$ cat config.mk
export PLATFORM = asap7
export DESIGN_NAME = uart_cmd_parser
export DESIGN_NICKNAME = d
export VERILOG_FILES = /design/src/rtl/uart_cmd_pkg.sv /design/src/rtl/hex_nibble_dec.sv /design/src/rtl/uart_cmd_parser.sv
export SDC_FILE = /design/constraint.sdc
export NUM_CORES = 1
export LEC_CHECK = 0
export BUFFER_PORTS_ARGS = -buffer_cell BUFx2_ASAP7_75t_R
export CORE_MARGIN = 1
export CORE_UTILIZATION = 60
export CORNER = TC
export CTS_BUF_LIST = BUFx16f_ASAP7_75t_R
export CTS_CLUSTER_DIAMETER = 25
export DETAILED_ROUTE_END_ITERATION = 12
export PLACE_DENSITY_LB_ADDON = 0.15
export SYNTH_ARGS = -nofsm -noshare
export SYNTH_HDL_FRONTEND = slang
export SYNTH_SLANG_ARGS = --single-unit
$ cat constraint.sdc
# times in ps, capacitances in fF
create_clock -name clk -period 907 [get_ports clk]
set_input_delay 181.4 -clock clk [delete_from_list [all_inputs] [get_ports clk]]
set_output_delay 181.4 -clock clk [all_outputs]
set_load 0.5 [all_outputs]
$ cat src/rtl/uart_cmd_pkg.sv
// Shared types and character constants for the UART command parser.
package uart_cmd_pkg;

    typedef enum logic [1:0] {
        WAIT_OP = 2'd0,
        ARGS    = 2'd1,
        HOLD    = 2'd2
    } state_t;

    localparam logic [7:0] CH_DOLLAR = 8'h24;
    localparam logic [7:0] CH_PLUS   = 8'h2b;

endpackage

$ cat src/rtl/hex_nibble_dec.sv
// ASCII hex digit decoder: '0'-'9', 'a'-'f', 'A'-'F' to a 4-bit value.
module hex_nibble_dec (
    input  logic [7:0] ch,
    output logic [3:0] value,
    output logic       is_hex
);

    always_comb begin
        value  = 4'h0;
        is_hex = 1'b0;
        if (ch >= 8'h30 && ch <= 8'h39) begin
            value  = ch[3:0];
            is_hex = 1'b1;
        end else if ((ch >= 8'h61 && ch <= 8'h66) || (ch >= 8'h41 && ch <= 8'h46)) begin
            // low nibble of 'a'/'A' is 1, so +9 lands on 10
            value  = ch[3:0] + 4'd9;
            is_hex = 1'b1;
        end
    end

endmodule

$ cat src/rtl/uart_cmd_parser.sv
// Parses "$<op><hex...>+" commands from a toggle-flagged UART byte stream with echo.
// Define UART_CMD_PARSER_STRICT_HEX_EN to reject non-hex argument bytes (sets err).
module uart_cmd_parser
    import uart_cmd_pkg::*;
#(
    parameter int MAX_NIBBLES = 16
) (
    input  logic        clk,
    input  logic        reset,
    input  logic [7:0]  rx_rch,
    input  logic        rx_rcv,
    output logic        cmd_valid,
    input  logic        cmd_ready,
    output logic [7:0]  cmd_op,
    output logic [63:0] cmd_data,
    output logic [4:0]  cmd_nibbles,
    output logic        echo_valid,
    input  logic        echo_ready,
    output logic [7:0]  echo_ch,
    output logic        err
);

    localparam int          DATA_BITS = 4 * MAX_NIBBLES;
    localparam logic [63:0] DATA_MASK = {64{1'b1}} >> (64 - DATA_BITS);
    localparam logic [4:0]  NIB_MAX   = 5'(MAX_NIBBLES);

    state_t      state, state_n;
    logic        rcv_q;
    logic        byte_ev;
    logic        valid_n;
    logic [7:0]  op_n;
    logic [63:0] data_n;
    logic [4:0]  nib_n;
    logic        echo_new, err_set, err_clr, overrun;
    logic [3:0]  hex_val, nib_val;
    logic        is_hex;

    hex_nibble_dec u_dec (
        .ch     (rx_rch),
        .value  (hex_val),
        .is_hex (is_hex)
    );

    assign byte_ev = (rx_rcv != rcv_q);
    assign nib_val = is_hex ? hex_val : 4'h0;
    assign overrun = echo_new && echo_valid && !echo_ready;

    always_comb begin
        state_n  = state;
        valid_n  = cmd_valid;
        op_n     = cmd_op;
        data_n   = cmd_data;
        nib_n    = cmd_nibbles;
        echo_new = 1'b0;
        err_set  = 1'b0;
        err_clr  = 1'b0;
        if (state == HOLD) begin
            // command is frozen; any incoming byte is lost
            if (byte_ev) err_set = 1'b1;
            if (cmd_valid && cmd_ready) begin
                valid_n = 1'b0;
                op_n    = 8'h00;
                data_n  = 64'h0;
                nib_n   = 5'd0;
                state_n = WAIT_OP;
            end
        end else if (byte_ev) begin
            if (rx_rch == CH_DOLLAR) begin
                op_n     = 8'h00;
                data_n   = 64'h0;
                nib_n    = 5'd0;
                state_n  = WAIT_OP;
                echo_new = 1'b1;
                err_clr  = 1'b1;
            end else if (rx_rch == CH_PLUS) begin
                valid_n = 1'b1;
                state_n = HOLD;
                if (state == WAIT_OP) op_n = 8'h00;
            end else if (state == WAIT_OP) begin
                op_n     = rx_rch;
                state_n  = ARGS;
                echo_new = 1'b1;
            end else begin
                echo_new = 1'b1;
`ifdef UART_CMD_PARSER_STRICT_HEX_EN
                if (!is_hex) begin
                    err_set = 1'b1;
                end else begin
                    data_n = {cmd_data[59:0], nib_val} & DATA_MASK;
                    nib_n  = (cmd_nibbles < NIB_MAX) ? cmd_nibbles + 5'd1 : cmd_nibbles;
                end
`else
                data_n = {cmd_data[59:0], nib_val} & DATA_MASK;
                nib_n  = (cmd_nibbles < NIB_MAX) ? cmd_nibbles + 5'd1 : cmd_nibbles;
`endif
            end
        end
    end

    always_ff @(posedge clk) begin
        rcv_q <= rx_rcv;
        if (reset) begin
            state       <= WAIT_OP;
            cmd_valid   <= 1'b0;
            cmd_op      <= 8'h00;
            cmd_data    <= 64'h0;
            cmd_nibbles <= 5'd0;
            echo_valid  <= 1'b0;
            echo_ch     <= 8'h00;
            err         <= 1'b0;
        end else begin
            state       <= state_n;
            cmd_valid   <= valid_n;
            cmd_op      <= op_n;
            cmd_data    <= data_n;
            cmd_nibbles <= nib_n;
            if (echo_new) begin
                echo_valid <= 1'b1;
                echo_ch    <= rx_rch;
            end else if (echo_valid && echo_ready) begin
                echo_valid <= 1'b0;
            end
            // '$' restarts a session, so its clear wins over a same-cycle overrun
            err <= err_clr ? 1'b0 : (err | err_set | overrun);
        end
    end

endmodule

==> results_dict.tcl, run 1 <==
set metrics [dict create \
    routed_via_density 7.30 \
    synth_xor_area_share_pct 1.15 \
    worstPathMaxFanout 64 \
    core_sq_um 113 \
    fp.dieArea_sq_um 163 \
    dr_wl_m3_microns 662 \
    total_power_w 0.000285 \
    area_delta_synth_final_pct 12.9 \
    yosys.area.top_type "DFFHQNx1" \
    drtPass1Iterations 4 \
    synth-async-reset-ratio_pct 0 \
    syn_area_sq_um 69.5 \
    cts.sinks 91 \
    maxUsedRoutingLayer "M5" \
    critPathMaxStageDelay_ps 156 \
    clkSlewWorstSetupHoldPaths_ps 11 \
    ctsResizeCount 0 \
    synth_cells 548 \
    num_vias 5068 \
    slew_headroom_pct 10.9 \
    hold_viol_final 0 \
    max_clock_freq_ghz 1.84 \
    ys_types 33 \
    skew_ps 3.40 \
    clockRootBuffer "BUFx16f" \
    crit_required_ps 934 \
    cts_tree "done" \
    rsz0062_at_grt "false" \
    pre_cts_ws_ps 352 \
    yosys.area_share.simple_pct 16.8 \
    p_leak_nw 72.1 \
    rows 39 \
    portBuffers 100 \
    grt_util_all_layers_pct 10.0 \
    finalSetupViolCount 0 \
    ir_drop_uv 2320 \
    cts_setup_buffers 0 \
    ys_ff_latch 91 \
    path_cells "INVx3, OR4x1, AO32x2, BUFx6f, OR4x1, AOI221x1" \
    drv_slew 0 \
    wl_mm 1.34 \
    ctsHoldBuffers 0 \
    cts_buffers 9 \
    worstHoldPathType "flip-flop to flip-flop" \
    place_inst 678 \
    r2r_setup_slack_ps 363 \
    cts_max_level 3 \
    ant_nets 0 \
    setup_ws_ps 363 \
    fin_crit_ps 544 \
    m2Wirelength_microns 501 \
    final_nets 624 \
    initial_utilization_pct 61.7 \
    post_drt_wl_per_cell_microns 1.93 \
    die_h_microns 12.8 \
    wl_m4_microns 120 \
    power.density_nw_per_um2 3630 \
    io-pin-count 101 \
    yosys.area.top_type_share_pct 38.2 \
    worstReg2RegEnd "cmd_nibbles[4]$_SDFFE_PP0P_" \
    cp.depth 6 \
    rr_startpoint "state[0]$_SDFFE_PP0P_" \
    worstRegToRegCells 6 \
    crit_path_frequent_cell "OR4x1" \
    startpoint "state[0]$_SDFFE_PP0P_" \
    syn-num-nets 561 \
    critPathSlowestCell "DFFHQNx2" \
    tns_ps 0 \
    synth_area_leaders "DFFHQNx1, AOI21x1, OAI21x1, OR4x1, INVx1" \
    fin_cells 694 \
    grt_pass1_wl_mm 2.20 \
    drc 0 \
    ys_seq_area_share_pct 38.2 \
    syn_area_per_cell_sq_um 0.127 \
    endpoint "cmd_nibbles[4]$_SDFFE_PP0P_" \
    grt_pass1_vias 4785 \
    die_w_microns 12.8 \
    overflow 0 \
    synthAdderAreaFrac_pct 0 \
    tightest_slew_ps 285 \
    synth_comb_area_leader "compound AO/OA/AOI/OAI gates" \
    drt-initial-drc-count 155 \
    crit_family "flip-flops" \
    yosysWarningCount 1 \
    path_class "flip-flop to flip-flop" \
    critPathCaptureType "flip-flop" \
    hpwl_microns 918 \
    nFillCells 622 \
    place.gp.congestion 0.547 \
    synth_compound_area_share_pct 30.7 \
    synth-main-ff-cell "DFFHQNx1" \
    critPathLaunchType "flip-flop" \
    diodes 0 \
    status "complete, no violations" \
    clk_latency_ps 48 \
    critPathArrivalTime_ps 571 \
    maxCapViolCount 0 \
    cts_max_path_buffers 2 \
    drive_above_1_share_pct 27.4 \
    grt_max_degree 65 \
    path_buf_inv 2 \
    fin_crit_sh_pct 60.0 \
]
routing by layer:
metal,up-vias,track usage (%)
M7,-,0
M6,0,0
M5,0,3.71
M4,74,3.28
M3,276,19.8
M2,2710,22.4
M1,2008,-
cells by family (layout without fill, tap and decap cells):
group | Yosys count | in the layout
buffers and inverters | 152 | 220
AOI/OAI and AO/OA | 183 | 183
xor gates and xnor gates | 5 | 5
and+or+nand+nor | 117 | 117
DFF | 91 | 91
cells in the final DEF, fill, tap and decap left out, types with 4 or more instances in the layout:
cell,netlist,final
BUFx2,33,99
INVx1,97,97
DFFHQNx1,91,90
OR4x1,69,69
AOI21x1,68,68
OAI21x1,66,66
NAND2x1,14,14
OA21x2,14,14
OA211x2,13,13
AO21x1,11,11
BUFx16f,0,10
INVx2,1,6
OR3x1,6,6
AND2x2,5,5
NOR2x1,5,5
OR5x1,5,5
BUFx3,7,5
OR2x2,4,4
AND4x1,4,4
XNOR2x2,4,4
registers in the layout (all words and copies together) (netlist names):
signal / count
cmd_op: 8
cmd_valid: 1
err: 1
echo_ch: 8
rcv_q: 1
echo_valid: 1
cmd_data: 64
cmd_nibbles: 5
state: 2
how the worst min path moves through the flow:
stage | cells past startpoint | end | start | slack (ps)
after floorplan | 1 | cmd_nibbles[2]$_SDFFE_PP0P_ | cmd_nibbles[2]$_SDFFE_PP0P_ | 60
after global placement | 1 | cmd_nibbles[2]$_SDFFE_PP0P_ | cmd_nibbles[2]$_SDFFE_PP0P_ | 63
after detailed placement | 1 | cmd_nibbles[2]$_SDFFE_PP0P_ | cmd_nibbles[2]$_SDFFE_PP0P_ | 62
after CTS | 1 | cmd_nibbles[2]$_SDFFE_PP0P_ | cmd_nibbles[2]$_SDFFE_PP0P_ | 64
after global routing | 1 | cmd_nibbles[2]$_SDFFE_PP0P_ | cmd_nibbles[2]$_SDFFE_PP0P_ | 66
final | 1 | cmd_nibbles[2]$_SDFFE_PP0P_ | cmd_nibbles[2]$_SDFFE_PP0P_ | 63
Yosys cell counts (4+ instances only):
cell       n
OR4x1     69
OAI21x1   66
BUFx4f     5
NOR2x1     5
BUFx6f     7
XNOR2x2    4
OR2x2      4
AND2x2     5
BUFx3      7
AOI21x1   68
BUFx2     33
NAND2x1   14
DFFHQNx1  91
OR3x1      6
OA21x2    14
OR5x1      5
OA211x2   13
INVx1     97
AO21x1    11
AND4x1     4
worst reg2reg max path, stage delays in order, from the launching register on:
cell	delay, ps
DFFHQNx2	156
INVx3	39
OR4x1	51
AO32x2	110
BUFx6f	78
OR4x1	73
AOI221x1	17
layout make-up:
type	count	area [sq um]	share of cell area [%]
multi-input cells	305	33.9	43.2
flip-flops and latches	91	26.6	33.8
repair buffers	105	7.80	9.94
inverters	99	4.37	5.58
clock buffers	10	3.21	4.09
well taps	78	2.27	2.90
clock inverters	6	0.365	0.465
stage by stage:
step	cell area [sq um]	utilization (%)	hold WS [ps]
global route	78.5	69.7	65.9
floorplan	69.5	-	60.0
global placement	74.9	66.5	62.6
finish	78.5	69.7	62.8
CTS	78.5	69.7	63.6
detailed placement	74.9	66.5	62.2
report_power, final:
| group | internal [W] | switching (W) | total, W |
|---|---|---|---|
| sequential | 0.000123 | 0.00000383 | 0.000127 |
| combinational | 0.0000102 | 0.0000228 | 0.0000331 |
| clock | 0.0000772 | 0.0000477 | 0.000125 |
| total | 0.000211 | 0.0000743 | 0.000285 |
No activity file was read; power rests on OpenSTA's default activity.
==> run 2, diff against run 1 <==
--- a/config.mk
+++ b/config.mk
@@ -7,7 +7,7 @@
 export LEC_CHECK = 0
 export BUFFER_PORTS_ARGS = -buffer_cell BUFx2_ASAP7_75t_R
 export CORE_MARGIN = 1
-export CORE_UTILIZATION = 60
+export CORE_UTILIZATION = 57
 export CORNER = TC
 export CTS_BUF_LIST = BUFx16f_ASAP7_75t_R
 export CTS_CLUSTER_DIAMETER = 25
==> constraint.sdc (replaced) <==
# times in ps, capacitances in fF
create_clock -name clk -period 560 [get_ports clk]
set_input_delay 112 -clock clk [delete_from_list [all_inputs] [get_ports clk]]
set_output_delay 112 -clock clk [all_outputs]
set_load 0.5 [all_outputs]
==> run 2 against run 1 <==
  * Largest power group unchanged
  * Wire length rose by 0.97%
  * Count of clock-buffer cells in the layout fell by 1
  * Final area rose by 0.13%
  * Power rose by 58%
==> results_dict.tcl, run 2 (synthesized netlist as in run 1, its figures left out) <==
set metrics [dict create \
    grt_max_degree 75 \
    die_w_microns 13.0 \
    wl_m4_microns 126 \
    drtPass1Iterations 4 \
    place.gp.congestion 0.542 \
    grt_pass1_wl_mm 2.23 \
    drive_above_1_share_pct 27.5 \
    maxCapViolCount 0 \
    drt-initial-drc-count 125 \
    reg.largest.list "cmd_data x64, cmd_op x8, echo_ch x8" \
    final_nets 626 \
    cts.sinks 91 \
    io-pin-count 101 \
    rsz0062_at_grt "false" \
    fp.dieArea_sq_um 170 \
    cts_buffers 9 \
    regMostFlops "cmd_data" \
    drc 0 \
    cts_max_path_buffers 2 \
    cts_max_level 3 \
    ant_nets 0 \
    crit_required_ps 595 \
    critPathArrivalTime_ps 430 \
    overflow 0 \
    fin_crit_ps 396 \
    clockRootBuffer "BUFx16f" \
    skew_ps 4.26 \
    fin_cells 698 \
    grt_util_all_layers_pct 9.99 \
    ctsHoldBuffers 0 \
    ir_drop_uv 3450 \
    max_clock_freq_ghz 2.53 \
    die_h_microns 13.0 \
    initial_utilization_pct 58.4 \
    critPathSlowestCell "OA211x2" \
    hold_viol_final 0 \
    m2Wirelength_microns 498 \
    ctsResizeCount 0 \
    critPathLaunchType "input pin" \
    portBuffers 100 \
    largest_reg_flops 64 \
    num_vias 5107 \
    post_drt_wl_per_cell_microns 1.94 \
    hpwl_microns 907 \
    nFillCells 666 \
    cts_tree "done" \
    fin_crit_sh_pct 70.7 \
    path_class "input pin to flip-flop" \
    rows 40 \
    path_cells "BUFx2, INVx2, OR4x1, OA211x2, BUFx6f, OAI21x1, AOI21x1" \
    worstHoldPathType "flip-flop to flip-flop" \
    power.density_nw_per_um2 5750 \
    wl_mm 1.35 \
    drv_slew 0 \
    tightest_slew_ps 174 \
    diodes 0 \
    grt_pass1_vias 4836 \
    cts_setup_buffers 0 \
    p_leak_nw 72.1 \
    clkSlewWorstSetupHoldPaths_ps 13 \
    finalSetupViolCount 0 \
    area_delta_synth_final_pct 13.0 \
    fin_util_pct 66.0 \
    regArea_sq_um 26.6 \
    final_cell_mix "BUFx2, INVx1, DFFHQNx1, OR4x1, AOI21x1" \
    multi_input_area_sq_um 33.9 \
    dr_wl_m3_microns 662 \
    core_sq_um 119 \
    critPathCaptureType "flip-flop" \
    status "complete, no violations" \
    clk_latency_ps 49 \
    place_inst 682 \
    layout_commonest_cell "BUFx2" \
    routed_via_density 7.32 \
    tns_ps 0 \
    critPathMaxStageDelay_ps 97 \
    worstPathMaxFanout 29 \
    slew_headroom_pct 45.7 \
]
==> run 2: per-stage QoR <==
step                hold slack, ps  setup slack (ps)  cell area [sq um]  power, W
floorplan                     60.0               208               69.5  0.000263
global placement              62.8               137               75.2  0.000265
detailed placement            63.0               132               75.2  0.000265
CTS                           63.0               174               78.6  0.000453
global route                  64.8               159               78.6  0.000461
finish                        62.4               164               78.6  0.000452
==> run 2: where the power goes <==
part	leakage, nW	internal [W]	switching (W)	total, W
Combinational	47.0	0.0000173	0.0000406	0.0000580
Clock	5.01	0.000114	0.0000775	0.000191
Sequential	20.1	0.000200	0.00000267	0.000202
Total	72.1	0.000331	0.000121	0.000452
==> run 2: final cells by class <==
type / count / share of cell area [%]
sequential: 91 / 33.8
clock buffer: 9 / 3.67
inverter: 99 / 5.57
timing repair buffer: 107 / 10.3
clock inverter: 7 / 0.557
multi-input combinational: 305 / 43.1
tap: 80 / 2.97
==> run 2: final timing paths <==
check	from	endpoint	slack, ps	cells after the start
worst max-delay path	rx_rch[2]	cmd_data[11]$_SDFFE_PP0P_	164	7
worst min-delay path	cmd_data[42]$_SDFFE_PP0P_	cmd_data[46]$_SDFFE_PP0P_	62	2
worst max register to register	state[0]$_SDFFE_PP0P_	cmd_data[11]$_SDFFE_PP0P_	177	5
worst min register to register	cmd_data[42]$_SDFFE_PP0P_	cmd_data[46]$_SDFFE_PP0P_	62	2
==> run 2: per-layer routing <==
layer	up-vias	GRT usage, %
M6	0	0
M5	2	4.01
M4	71	3.26
M3	285	19.3
M1	2012	-
M7	-	0
M2	2737	22.4
==> run 2: worst max-delay path, delay by kind of cell <==
| kind | cells | cell delay (ps) |
|---|---|---|
| AOI/OAI and AO/OA | 3 | 135 |
| and+or+nand+nor | 1 | 68 |
| buffers and inverters | 3 | 97 |
==> run 3, diff against run 2 <==
--- a/config.mk
+++ b/config.mk
@@ -7,7 +7,7 @@
 export LEC_CHECK = 0
 export BUFFER_PORTS_ARGS = -buffer_cell BUFx2_ASAP7_75t_R
 export CORE_MARGIN = 1
-export CORE_UTILIZATION = 57
+export CORE_UTILIZATION = 51
 export CORNER = TC
 export CTS_BUF_LIST = BUFx16f_ASAP7_75t_R
 export CTS_CLUSTER_DIAMETER = 25
==> constraint.sdc (replaced) <==
# times in ps, capacitances in fF
create_clock -name clk -period 320 [get_ports clk]
set_input_delay 64 -clock clk [delete_from_list [all_inputs] [get_ports clk]]
set_output_delay 64 -clock clk [all_outputs]
set_load 0.5 [all_outputs]
==> run 3 against run 2 <==
  * Core utilization is 4.1 points lower
  * First-iteration DRC count is 9.6% lower
  * Clock skew is 0.69 ps lower
  * Register-to-register slack worse by 170 ps
  * Combinational power is 98% higher
  * Final area is 3.7% higher
  * Count of clock-buffer cells in the layout is 1 higher
  * Critical path depth is 2 lower
  * Wire length is 2.0% higher
  * Final cell count is 3.3% higher
  * Critical path type is now flip-flop to flip-flop
==> results_dict.tcl, run 3 (synthesized netlist as in run 1, its figures left out) <==
set metrics [dict create \
    hpwl_microns 963 \
    nFillCells 717 \
    cts_setup_buffers 0 \
    grt_util_all_layers_pct 9.37 \
    max_clock_freq_ghz 3.20 \
    grt_pass1_wl_mm 2.26 \
    p_leak_nw 76.7 \
    ctsHoldBuffers 0 \
    fin_util_pct 61.9 \
    initial_utilization_pct 52.8 \
    cts_max_path_buffers 2 \
    path_cells "BUFx5, OA211x2, BUFx6f, OAI21x1, AOI21x1" \
    tns_ps 0 \
    fin_crit_ps 312 \
    largest_reg_flops 64 \
    crit_family "compound AO/OA/AOI/OAI gates" \
    path_buf_inv 2 \
    core_sq_um 132 \
    clockRootBuffer "BUFx16f" \
    hold_viol_final 0 \
    place.gp.congestion 0.538 \
    area_delta_synth_final_pct 17.2 \
    fin_cells 721 \
    post_drt_wl_per_cell_microns 1.91 \
    cts_max_level 3 \
    critPathMaxStageDelay_ps 76 \
    setup_ws_ps 7.77 \
    final_nets 645 \
    critPathArrivalTime_ps 350 \
    maxCapViolCount 0 \
    rows 42 \
    regArea_sq_um 26.6 \
    path_class "flip-flop to flip-flop" \
    drt-initial-drc-count 113 \
    cts.sinks 91 \
    power.density_nw_per_um2 10100 \
    portBuffers 100 \
    critPathLaunchType "flip-flop" \
    ant_nets 0 \
    layout_commonest_cell "BUFx2" \
    crit_required_ps 358 \
    multi_input_area_sq_um 33.9 \
    diodes 0 \
    clk_latency_ps 49 \
    num_vias 5114 \
    cts_buffers 9 \
    critPathSlowestCell "OA211x2" \
    worstPathMaxFanout 61 \
    overflow 0 \
    design_area_sq_um 81.5 \
    drtPass1Iterations 3 \
    reg.largest.list "cmd_data x64, cmd_op x8, echo_ch x8" \
    place_area_sq_um 77.9 \
    skew_ps 3.57 \
    routed_via_density 7.09 \
    io-pin-count 101 \
    regMostFlops "cmd_data" \
    ir_drop_uv 4270 \
    wl_mm 1.38 \
    drc 0 \
    grt_pass1_vias 4888 \
    fin_crit_sh_pct 97.6 \
    grt_max_degree 62 \
    pre_cts_ws_ps -3.13 \
    final_cell_mix "BUFx2, INVx1, DFFHQNx1, OR4x1, AOI21x1" \
    slew_headroom_pct 68.1 \
    drv_slew 0 \
    critPathCaptureType "flip-flop" \
    status "complete, no violations" \
    place_inst 705 \
    worstHoldPathType "input pin to flip-flop" \
    cts_tree "done" \
    die_w_microns 13.7 \
    rsz0062_at_grt "false" \
    drive_above_1_share_pct 29.7 \
    tightest_slew_ps 102 \
    fp.dieArea_sq_um 187 \
    clkSlewWorstSetupHoldPaths_ps 12 \
    die_h_microns 13.7 \
    finalSetupViolCount 0 \
]
## run 3: final timing paths
path | from | endpoint | slack [ps] | cells past startpoint
setup / recovery | state[0]$_SDFFE_PP0P_ | cmd_data[13]$_SDFFE_PP0P_ | 8 | 5
hold / removal | rx_rcv | rcv_q$_DFF_P_ | 21 | 1
setup reg to reg | state[0]$_SDFFE_PP0P_ | cmd_data[13]$_SDFFE_PP0P_ | 8 | 5
hold reg to reg | cmd_data[42]$_SDFFE_PP0P_ | cmd_data[46]$_SDFFE_PP0P_ | 63 | 2
## run 3: metrics by stage
stage               hold WS [ps]  power [W]
finish                      21.5   0.000826
global route                20.1   0.000847
CTS                         19.7   0.000830
detailed placement          62.5   0.000478
global placement            63.0   0.000477
floorplan                   53.4   0.000460
## run 3: cell type report
cell class              count  area share [%]
multi-input cells         305            41.6
flip-flops and latches     91            32.6
repair buffers            126            13.1
inverters                  99            5.37
clock buffers              10            3.94
well taps                  84            3.01
clock inverters             6           0.447
## run 3: per-layer routing
| metal | vias up | GRT usage, % | routed length, microns |
|---|---|---|---|
| M7 | - | 0 | 0 |
| M6 | 0 | 0 | 0 |
| M5 | 0 | 3.73 | 62 |
| M4 | 63 | 2.98 | 114 |
| M3 | 251 | 17.5 | 647 |
| M2 | 2750 | 21.9 | 554 |
| M1 | 2050 | - | - |
## run 3: repair_timing
action	in CTS	in global routing
hold endpoints to repair	0	0
setup endpoints to repair	36	17
pin swaps	0	1
gates resized for setup	2	1
## run 3: where the power goes
part / leakage, nW / total (W) / switching [W] / internal, W
clock: 5.45 / 0.000357 / 0.000138 / 0.000219
combinational: 51.2 / 0.000115 / 0.0000733 / 0.0000419
sequential: 20.1 / 0.000354 / 0.00000463 / 0.000349
total: 76.7 / 0.000826 / 0.000216 / 0.000610
